==> config.mk <==
export PLATFORM = asap7
export DESIGN_NAME = hamming_dec_arb
export DESIGN_NICKNAME = d
export VERILOG_FILES = /design/src/rtl/hamming_dec_arb_pkg.sv /design/src/rtl/hamming_dec_arb_rr_arbiter.sv /design/src/rtl/hamming_dec_arb.sv
export SDC_FILE = /design/constraint.sdc
export NUM_CORES = 1
export LEC_CHECK = 0
export BUFFER_PORTS_ARGS = -buffer_cell BUFx4_ASAP7_75t_R
export CAP_MARGIN = 25
export CORE_MARGIN = 1.2
export CORE_UTILIZATION = 40
export CORNER = TC
export CTS_BUF_LIST = BUFx4_ASAP7_75t_R BUFx8_ASAP7_75t_R
export DETAILED_ROUTE_END_ITERATION = 8
export PLACE_DENSITY = 0.69
export SLEW_MARGIN = 10
export SYNTH_ARGS = -nofsm -noshare
export SYNTH_HDL_FRONTEND = slang
export SYNTH_SLANG_ARGS = --single-unit
==> constraint.sdc <==
# times in ps, capacitances in fF
create_clock -name i_clk -period 346 [get_ports i_clk]
set_clock_uncertainty 5 [all_clocks]
set_input_delay 17.3 -clock i_clk [delete_from_list [all_inputs] [get_ports i_clk]]
set_output_delay 17.3 -clock i_clk [all_outputs]
set_load 5 [all_outputs]
==> src/rtl/hamming_dec_arb_pkg.sv <==
// Shared types for the ECC decoder scheduler: payload widths, requester ID, FSM states.
package hamming_dec_arb_pkg;

    localparam int unsigned PATTERN_W = 8;
    localparam int unsigned PARITY_W  = 4;
    localparam int unsigned NREQ_MAX  = 16;
    localparam int unsigned REQ_ID_W  = $clog2(NREQ_MAX);

    typedef logic [PATTERN_W-1:0] pattern_t;
    typedef logic [PARITY_W-1:0]  parity_t;
    typedef logic [REQ_ID_W-1:0]  req_id_t;

    typedef enum logic [1:0] {
        IDLE  = 2'd0,
        RUN   = 2'd1,
        DRAIN = 2'd2
    } arb_state_e;

    // One stage of the in-flight tag pipeline.
    typedef struct packed {
        logic    valid;
        req_id_t id;
    } tag_t;

endpackage

==> src/rtl/hamming_dec_arb_rr_arbiter.sv <==
// Combinational round-robin arbiter: first asserted request at or after the pointer wins.
module rr_arbiter
    import hamming_dec_arb_pkg::*;
#(
    parameter int unsigned NREQ = 4
) (
    input  logic [NREQ-1:0]     i_req,
    input  logic [REQ_ID_W-1:0] i_ptr,
    output logic [NREQ-1:0]     o_grant_c,
    output logic [REQ_ID_W-1:0] o_id_c,
    output logic                o_valid_c
);

    // Scan offsets from the pointer; the first hit is granted.
    always_comb begin
        o_grant_c = '0;
        o_id_c    = '0;
        o_valid_c = 1'b0;
        for (int off = 0; off < int'(NREQ); off++) begin
            for (int i = 0; i < int'(NREQ); i++) begin
                if (!o_valid_c && i_req[i] && (i == ((int'(i_ptr) + off) % int'(NREQ)))) begin
                    o_valid_c    = 1'b1;
                    o_grant_c[i] = 1'b1;
                    o_id_c       = REQ_ID_W'(i);
                end
            end
        end
    end

endmodule

==> src/rtl/hamming_dec_arb.sv <==
// Shares one Hamming decoder between NREQ requesters; tags each issue and routes parity back.
module hamming_dec_arb
    import hamming_dec_arb_pkg::*;
#(
    parameter int unsigned NREQ    = 4,
    parameter int unsigned DEC_LAT = 1
) (
    input  logic                      i_clk,
    input  logic                      i_rst_n,
    input  logic                      i_en,
    input  logic [NREQ-1:0]           i_req_valid,
    input  logic [NREQ*PATTERN_W-1:0] i_req_pattern,
    output logic [NREQ-1:0]           o_req_ready,
    output logic                      o_dec_en,
    output logic [PATTERN_W-1:0]      o_dec_pattern,
    output logic                      o_dec_valid,
    input  logic [PARITY_W-1:0]       i_dec_parity,
    input  logic                      i_dec_valid,
    output logic [NREQ-1:0]           o_rsp_valid,
    output logic [REQ_ID_W-1:0]       o_rsp_id,
    output logic [PARITY_W-1:0]       o_rsp_parity,
    output logic                      o_busy,
    output logic                      o_err
);

    arb_state_e             state_q, state_d;
    req_id_t                rr_ptr_q, rr_ptr_d;
    logic                   iss_valid_q, iss_valid_d;
    req_id_t                iss_id_q, iss_id_d;
    pattern_t               dec_pattern_q, dec_pattern_d;
    tag_t [DEC_LAT-1:0]     tag_q, tag_d;
    logic [NREQ-1:0]        rsp_valid_q, rsp_valid_d;
    req_id_t                rsp_id_q, rsp_id_d;
    parity_t                rsp_parity_q, rsp_parity_d;
    logic                   err_q, err_d;

    logic [NREQ-1:0]        arb_grant;
    req_id_t                arb_id;
    logic                   arb_valid;
    logic                   accept;
    pattern_t               acc_pattern;
    logic                   pipe_empty;
    tag_t                   head;

    rr_arbiter #(.NREQ(NREQ)) u_rr_arbiter (
        .i_req     (i_req_valid),
        .i_ptr     (rr_ptr_q),
        .o_grant_c (arb_grant),
        .o_id_c    (arb_id),
        .o_valid_c (arb_valid)
    );

    // Grants only in RUN; a held reset blocks any transfer in the same cycle.
    assign o_req_ready = (state_q == RUN && i_rst_n) ? arb_grant : '0;
    assign accept      = arb_valid && (state_q == RUN) && i_rst_n;
    assign head        = tag_q[DEC_LAT-1];

    // Select the granted requester's pattern.
    always_comb begin
        acc_pattern = '0;
        for (int i = 0; i < int'(NREQ); i++) begin
            if (arb_grant[i]) begin
                acc_pattern = i_req_pattern[i*PATTERN_W +: PATTERN_W];
            end
        end
    end

    // Nothing left in flight once the issue register and every tag stage are empty.
    always_comb begin
        pipe_empty = !iss_valid_q;
        for (int i = 0; i < int'(DEC_LAT); i++) begin
            if (tag_q[i].valid) begin
                pipe_empty = 1'b0;
            end
        end
    end

    // Scheduler FSM next state.
    always_comb begin
        state_d = state_q;
        case (state_q)
            IDLE:    if (i_en) state_d = RUN;
            RUN:     if (!i_en) state_d = DRAIN;
            DRAIN: begin
                if (i_en) begin
                    state_d = RUN;
                end else if (pipe_empty) begin
                    state_d = IDLE;
                end
            end
            default: state_d = IDLE;
        endcase
    end

    // Issue register and round-robin pointer advance on an accepted transfer.
    always_comb begin
        iss_valid_d   = 1'b0;
        iss_id_d      = iss_id_q;
        dec_pattern_d = dec_pattern_q;
        rr_ptr_d      = rr_ptr_q;
        if (accept) begin
            iss_valid_d   = 1'b1;
            iss_id_d      = arb_id;
            dec_pattern_d = acc_pattern;
            if (32'(arb_id) == NREQ - 1) begin
                rr_ptr_d = '0;
            end else begin
                rr_ptr_d = arb_id + REQ_ID_W'(1);
            end
        end
    end

    // Tag pipeline shifts every cycle; the head is matched against the decoder's valid.
    always_comb begin
        tag_d          = tag_q;
        tag_d[0].valid = iss_valid_q;
        tag_d[0].id    = iss_id_q;
        for (int i = 1; i < int'(DEC_LAT); i++) begin
            tag_d[i] = tag_q[i-1];
        end
        rsp_valid_d  = '0;
        rsp_id_d     = rsp_id_q;
        rsp_parity_d = rsp_parity_q;
        err_d        = err_q;
        if (head.valid && i_dec_valid) begin
            for (int i = 0; i < int'(NREQ); i++) begin
                if (head.id == REQ_ID_W'(i)) begin
                    rsp_valid_d[i] = 1'b1;
                end
            end
            rsp_id_d     = head.id;
            rsp_parity_d = i_dec_parity;
        end else if (head.valid != i_dec_valid) begin
            err_d = 1'b1;
        end
    end

    // State registers with synchronous active-low reset.
    always_ff @(posedge i_clk) begin
        if (!i_rst_n) begin
            state_q       <= IDLE;
            rr_ptr_q      <= '0;
            iss_valid_q   <= 1'b0;
            iss_id_q      <= '0;
            dec_pattern_q <= '0;
            tag_q         <= '0;
            rsp_valid_q   <= '0;
            rsp_id_q      <= '0;
            rsp_parity_q  <= '0;
            err_q         <= 1'b0;
        end else begin
            state_q       <= state_d;
            rr_ptr_q      <= rr_ptr_d;
            iss_valid_q   <= iss_valid_d;
            iss_id_q      <= iss_id_d;
            dec_pattern_q <= dec_pattern_d;
            tag_q         <= tag_d;
            rsp_valid_q   <= rsp_valid_d;
            rsp_id_q      <= rsp_id_d;
            rsp_parity_q  <= rsp_parity_d;
            err_q         <= err_d;
        end
    end

    assign o_dec_en      = (state_q != IDLE);
    assign o_busy        = (state_q != IDLE);
    assign o_dec_valid   = iss_valid_q;
    assign o_dec_pattern = dec_pattern_q;
    assign o_rsp_valid   = rsp_valid_q;
    assign o_rsp_id      = rsp_id_q;
    assign o_rsp_parity  = rsp_parity_q;
    assign o_err         = err_q;

endmodule

==> results.yml, run 1 <==
run_status:
  status: "finished, final reports clean"
sta:
  rsz0062_at_grt: "no"
  fin_crit_sh_pct: 89.0
  min_period_ps: 308
  slew_headroom_pct: 75.8
  setup_violations: 0
  drv_slew: 0
  fmaxAchievable_mhz: 3250
  fin_tns_setup_ps: 0
  hold_violations: 0
  worst_slack_ps: 37.9
  worst_pin_slew_ps: 77.5
critical_path:
  cp_max_fo: 10
  critPathLaunchType: "flip-flop"
  critPathSlowestCell: "DFFHQNx1"
  worstPathArrival_ps: 286
  cp.required_ps: 324
  reg2reg_slack_ps: 84
  rr_endpoint: "o_dec_pattern[2]"
  r2r_cells: 7
  r2r-start: "state_q[0]"
  worst-setup-path-type: "flip-flop to output port"
  cp_slowest_stage_delay_ps: 82
  crit_path_end_kind: "output port"
  crit_chain: "AO21x1 > AO32x1 > AND2x2 > BUFx4"
placement:
  place.gp.congestion: 0.495
  hpwlAfterDp_um: 375
  port_buffers: 69
  placed_area_um2: 28.2
  place_ws_ps: 91.1
route:
  first_pass_iters: 4
  m2_length_um: 159
  wl_m4_um: 59
  drt-wirelength-per-cell_um: 1.65
  via_count: 1734
  avgViaCountPerCell: 6.00
  drcViolationCount: 0
  m3_length_um: 200
  drt_iter0_markers: 31
  ant_nets: 0
  drt_wl_total_um: 478
floorplanning:
  die_h_um: 9.60
  die_w_um: 9.60
  num_rows: 26
  initial_core_util_pct: 41.5
  pin_count: 72
  core_um2: 50.0
  die_area_um2: 92.2
power:
  p_total_uw: 231
  vdd_drop_max_v: 0.00146
  power_density_nw_per_um2: 7900
  switchingPower_uw: 64.1
  p_seq_share_pct: 47.6
  clockPowerShare_pct: 26.5
  leakagePower_uw: 0.0286
  switching_share_pct: 27.7
  p_comb_share_pct: 25.9
  p_int_uw: 167
yosys:
  ys_seq_area_share_pct: 40.8
  ys_warn_count: 1
  synth_top_cell_by_area: "DFFHQNx1"
  yosysTopAreaCellShare_pct: 40.8
  avgSynthCellArea_um2: 0.123
  ys_seq_elements: 29
  synthTopCellsByArea: "DFFHQNx1 41%, AO21x1 7.2%, INVx1 6.5%"
  synth_cells: 168
  synth.distinct_cells: 25
  synth_area_um2: 20.7
clock_network:
  clockBufferDepth: 2
  path_clk_slew_ps: 19
  cts_resized: 0
  cts_sinks: 29
  cts_setup_buffers: 0
  cts_tree: "built"
  clkLatencyLatePin_ps: 53
  htree_levels: 2
  cts_buffers: 5
  root_buffer: "BUFx4"
global_route:
  grt_overflow: 0
  grt_start_max_net_pins: 25
  grt_usage_pct: 6.39
  grt_pass1_vias: 1743
  grt_pass1_wl_um: 746
finish:
  design_area_um2: 29.3
  layout_commonest_cell: "BUFx4"
  final_core_util_pct: 58.5
  diodes: 0
  syn_to_final_growth_pct: 41.0
  layout-drive-gt1-share_pct: 49.4
  nets: 281
  final_cell_mix: "74 x BUFx4, 31 x INVx1, 29 x DFFHQNx1"
hold_path:
  holdPathEnd: "state_q[1]"
  hold_depth: 2
  hp-class: "primary input to flip-flop"
  hp-start: "i_rst_n"
job:
  cap_violations: 0
-- kinds of logic (layout without fill, tap and decap cells) --
kind of cell | Yosys count | after routing | synth area share, %
AOI/OAI and AO/OA | 64 | 64 | 34.1
DFF | 29 | 29 | 40.8
and+or+nand+nor | 25 | 25 | 10.9
other | 1 | 2 | 0.211
buffers and inverters | 48 | 116 | 13.3
xor gates and xnor gates | 1 | 1 | 0.773
-- power by group through the flow --
stage          Clock, uW  Sequential (uW)  Combinational (uW)
3_3_place_gp           0              114                58.8
5_1_grt             65.1              110                62.5
2_1_floorplan          0              113                37.7
3_5_place_dp           0              114                58.9
4_1_cts             62.2              110                60.3
6_report            61.3              110                59.9
-- timing repair --
action                                  4_1_cts  5_1_grt
endpoints found under the setup margin        0        0
hold endpoints to repair                      5        0
hold buffers                                  6        0
-- flip-flops by register name (all words and copies together), names as in the netlist --
register	count
head	3
iss_id_q	2
o_dec_valid	1
o_rsp_valid	4
o_dec_pattern	8
rr_ptr_q	2
state_q	2
o_err	1
o_rsp_parity	4
o_rsp_id	2
-- metal layers --
layer / global-route usage (%) / share of wire (%)
M2: 12.0 / 33
M3: 11.9 / 42
M4: 3.31 / 12
M5: 4.39 / 12
M6: 0 / 0
M7: 0 / 0
-- critical path, delay by kind of cell, from the launching register on --
kind                   cells  cell delay [ps]
AOI/OAI and AO/OA          2               83
buffers and inverters      1               31
DFF                        1               82
and+or+nand+nor            1               35
-- worst max-delay path by stage --
| stage | startpoint | to | slack, ps |
|---|---|---|---|
| after floorplan | state_q[0] | o_dec_pattern[0] | 88 |
| after global placement | state_q[0] | o_dec_pattern[6] | 94 |
| after detailed placement | state_q[0] | o_dec_pattern[2] | 91 |
| after CTS | rr_ptr_q[0] | o_req_ready[2] | 37 |
| after global routing | state_q[0] | o_req_ready[0] | 28 |
| final | rr_ptr_q[1] | o_req_ready[2] | 38 |
-- synth_stat cells --
library cell	n
AND2x2	6
AND3x1	2
AND4x1	3
AO21x1	17
AO21x2	8
AO221x1	9
AO32x1	10
AOI21x1	2
BUFx2	12
BUFx3	2
BUFx6f	2
DFFHQNx1	29
INVx1	31
INVx2	1
NAND2x1	4
NOR2x1	5
OA211x2	10
OA21x2	5
OA22x2	1
OAI21x1	2
OR2x2	1
OR3x1	2
OR4x1	2
TIELOx1	1
XNOR2x2	1
-- through the flow --
| stage | hold WS (ps) | std cells |
|---|---|---|
| floorplan | 18.5 | 169 |
| global placement | 43.4 | 276 |
| detailed placement | 43.8 | 276 |
| CTS | 2.17 | 289 |
| global route | 2.84 | 289 |
| finish | 3.28 | 289 |
-- final cells by class --
type / count / area (um2)
Tap cell: 52 / 1.52
Multi-Input combinational cell: 90 / 9.49
Clock inverter: 2 / 0.131
Tie cell: 2 / 0.0875
Fill cell: 280 / 20.8
Inverter: 32 / 1.41
Timing Repair Buffer: 77 / 7.65
Clock buffer: 5 / 0.510
Sequential cell: 29 / 8.46
Note: power is estimated with default switching activity, not from simulation.
==> run 2: changes to the inputs <==
--- a/config.mk
+++ b/config.mk
@@ -8,12 +8,14 @@
 export BUFFER_PORTS_ARGS = -buffer_cell BUFx4_ASAP7_75t_R
 export CAP_MARGIN = 25
 export CORE_MARGIN = 1.2
-export CORE_UTILIZATION = 40
+export CORE_UTILIZATION = 50
 export CORNER = TC
 export CTS_BUF_LIST = BUFx4_ASAP7_75t_R BUFx8_ASAP7_75t_R
 export DETAILED_ROUTE_END_ITERATION = 8
-export PLACE_DENSITY = 0.69
+export PLACE_DENSITY = 0.79
 export SLEW_MARGIN = 10
 export SYNTH_ARGS = -nofsm -noshare
 export SYNTH_HDL_FRONTEND = slang
+export SYNTH_HIERARCHICAL = 1
+export SYNTH_MINIMUM_KEEP_SIZE = 0
 export SYNTH_SLANG_ARGS = --single-unit
==> results.yml, run 2 <==
global_route:
  grt_usage_pct: 6.98
  grt_use_m4_pct: 3.95
  grt_pass1_wl_um: 900
  grt_pass1_vias: 2034
  grt_overflow: 0
  m2_usage_pct: 14.7
  grt_start_max_net_pins: 25
  m3_usage_pct: 12.0
  grt-busiest-layer: "M2"
clock_network:
  path_clk_slew_ps: 22
  root_buffer: "BUFx4"
  cts_sinks: 35
  cts_buffers: 5
  clockBufferDepth: 2
  cts_tree: "built"
  htree_levels: 2
  clkLatencyLatePin_ps: 55
floorplanning:
  die_area_um2: 97.5
  pin_count: 72
  die_h_um: 9.87
  core_um2: 53.9
  initial_core_util_pct: 51.8
  die_w_um: 9.87
  num_rows: 27
sta:
  slew_headroom_pct: 76.4
  setup_violations: 0
  rsz0062_at_grt: "no"
  hold_violations: 0
  worst_pin_slew_ps: 75.6
  fmaxAchievable_mhz: 3060
  fin_crit_sh_pct: 94.4
  fin_tns_setup_ps: 0
  worst_slack_ps: 19.3
  min_period_ps: 327
  drv_slew: 0
critical_path:
  cp.required_ps: 324
  worst-setup-path-type: "flip-flop to output port"
  cp_max_fo: 17
  crit_path_end_kind: "output port"
  r2r-start: "rr_ptr_q[1]"
  reg2reg_slack_ps: 57
  r2r_cells: 9
  worstPathArrival_ps: 304
  rr_endpoint: "o_dec_pattern[0]"
  critPathLaunchType: "flip-flop"
route:
  drcViolationCount: 0
  avgViaCountPerCell: 5.84
  m2_length_um: 213
  drt_iter0_markers: 28
  drt-wirelength-per-cell_um: 1.48
  m3_length_um: 231
  drt_wl_total_um: 539
  via_count: 2119
  first_pass_iters: 3
  ant_nets: 0
  wl_m4_um: 62
finish:
  layout-drive-gt1-share_pct: 48.9
  nets: 352
  diodes: 0
  final_core_util_pct: 67.7
  fin_cells: 363
  largest_reg_flops: 8
  layout_commonest_cell: "BUFx4"
  final_cell_mix: "77 x BUFx4, 45 x INVx1, 36 x AO21x1"
  multi_input_area_um2: 13.4
  syn_to_final_growth_pct: 30.8
  fillCellCount: 304
  regArea_um2: 10.2
placement:
  dp_cells: 344
  place.gp.congestion: 0.526
  port_buffers: 71
  hpwlAfterDp_um: 428
  place_ws_ps: 35.6
power:
  power_density_nw_per_um2: 7430
  vdd_drop_max_v: 0.00166
  p_total_uw: 272
  leakagePower_uw: 0.0373
hold_path:
  hp-start: "i_rst_n"
  holdPathEnd: "o_err"
  hp-class: "primary input to flip-flop"
  hold_depth: 2
yosys:
  ys_warn_count: 33
  synth_area_um2: 27.9
  avgSynthCellArea_um2: 0.118
  synth_cells: 236
run_status:
  status: "finished, final reports clean"
job:
  cap_violations: 0
run 2: cell count changes in the layout (fill, tap and decap cells not counted), sizes merged, moves of 4 or more:
cell / delta
AND2: +5
AND3: +12
AO21: +11
AO221: -9
AO32: -10
AOI21: +7
BUF: +6
DFFHQN: +6
INV: +17
OA21: +22
OA211: +4
run 2: worst max-delay path, cell delays in order, from the launching register on:
cell and delay (ps):
DFFHQNx1 57, INVx1 33, INVx1 22, OA22x2 29, OAI22x1 14, AND2x4 38
AND2x2 25, BUFx4 28
run 2: worst max-delay path by stage:
stage | startpoint | to | slack [ps] | depth (start not counted)
floorplan | rr_ptr_q[0] | o_dec_pattern[7] | 37 | 10
global placement | rr_ptr_q[1] | o_dec_pattern[5] | 39 | 7
detailed placement | rr_ptr_q[1] | o_dec_pattern[0] | 36 | 7
CTS | rr_ptr_q[1] | o_req_ready[3] | 1 | 7
global route | rr_ptr_q[0] | o_req_ready[2] | 9 | 7
finish | rr_ptr_q[0] | o_req_ready[2] | 19 | 7
run 2: area by class of cell:
| class | count | share of cell area [%] |
|---|---|---|
| Tap cell | 54 | 4.31 |
| Clock inverter | 2 | 0.399 |
| Timing Repair Buffer | 82 | 22.2 |
| Inverter | 49 | 6.43 |
| Tie cell | 2 | 0.240 |
| Sequential cell | 35 | 27.9 |
| Multi-Input combinational cell | 133 | 36.8 |
| Clock buffer | 6 | 1.68 |
run 2: layer usage:
layer / vias up / share of wire (%)
M1: 914 / -
M2: 1052 / 40
M3: 127 / 43
M4: 26 / 12
M5: 0 / 5.8
M6: 0 / 0
M7: - / 0
run 2: power breakdown:
| group | switching (uW) | leakage [uW] | internal, uW |
|---|---|---|---|
| clock network | 39.9 | 0.000870 | 33.3 |
| logic | 32.1 | 0.0287 | 39.2 |
| registers | 1.91 | 0.00775 | 125 |
| total | 73.9 | 0.0373 | 198 |
run 2: per-stage QoR:
step,hold WS [ps],instance area (um2)
5_1_grt,2.07,36.5
2_1_floorplan,16.0,28.0
3_5_place_dp,42.9,34.8
3_3_place_gp,42.4,34.8
6_report,3.30,36.5
4_1_cts,0.949,36.1
run 2: repair_timing:
action | in CTS | in global routing
endpoints found under the hold margin | 6 | 0
setup buffers | 0 | 5
gates resized for setup | 2 | 0
hold buffers | 6 | 0
setup endpoints to repair | 2 | 1
pin swaps | 0 | 1
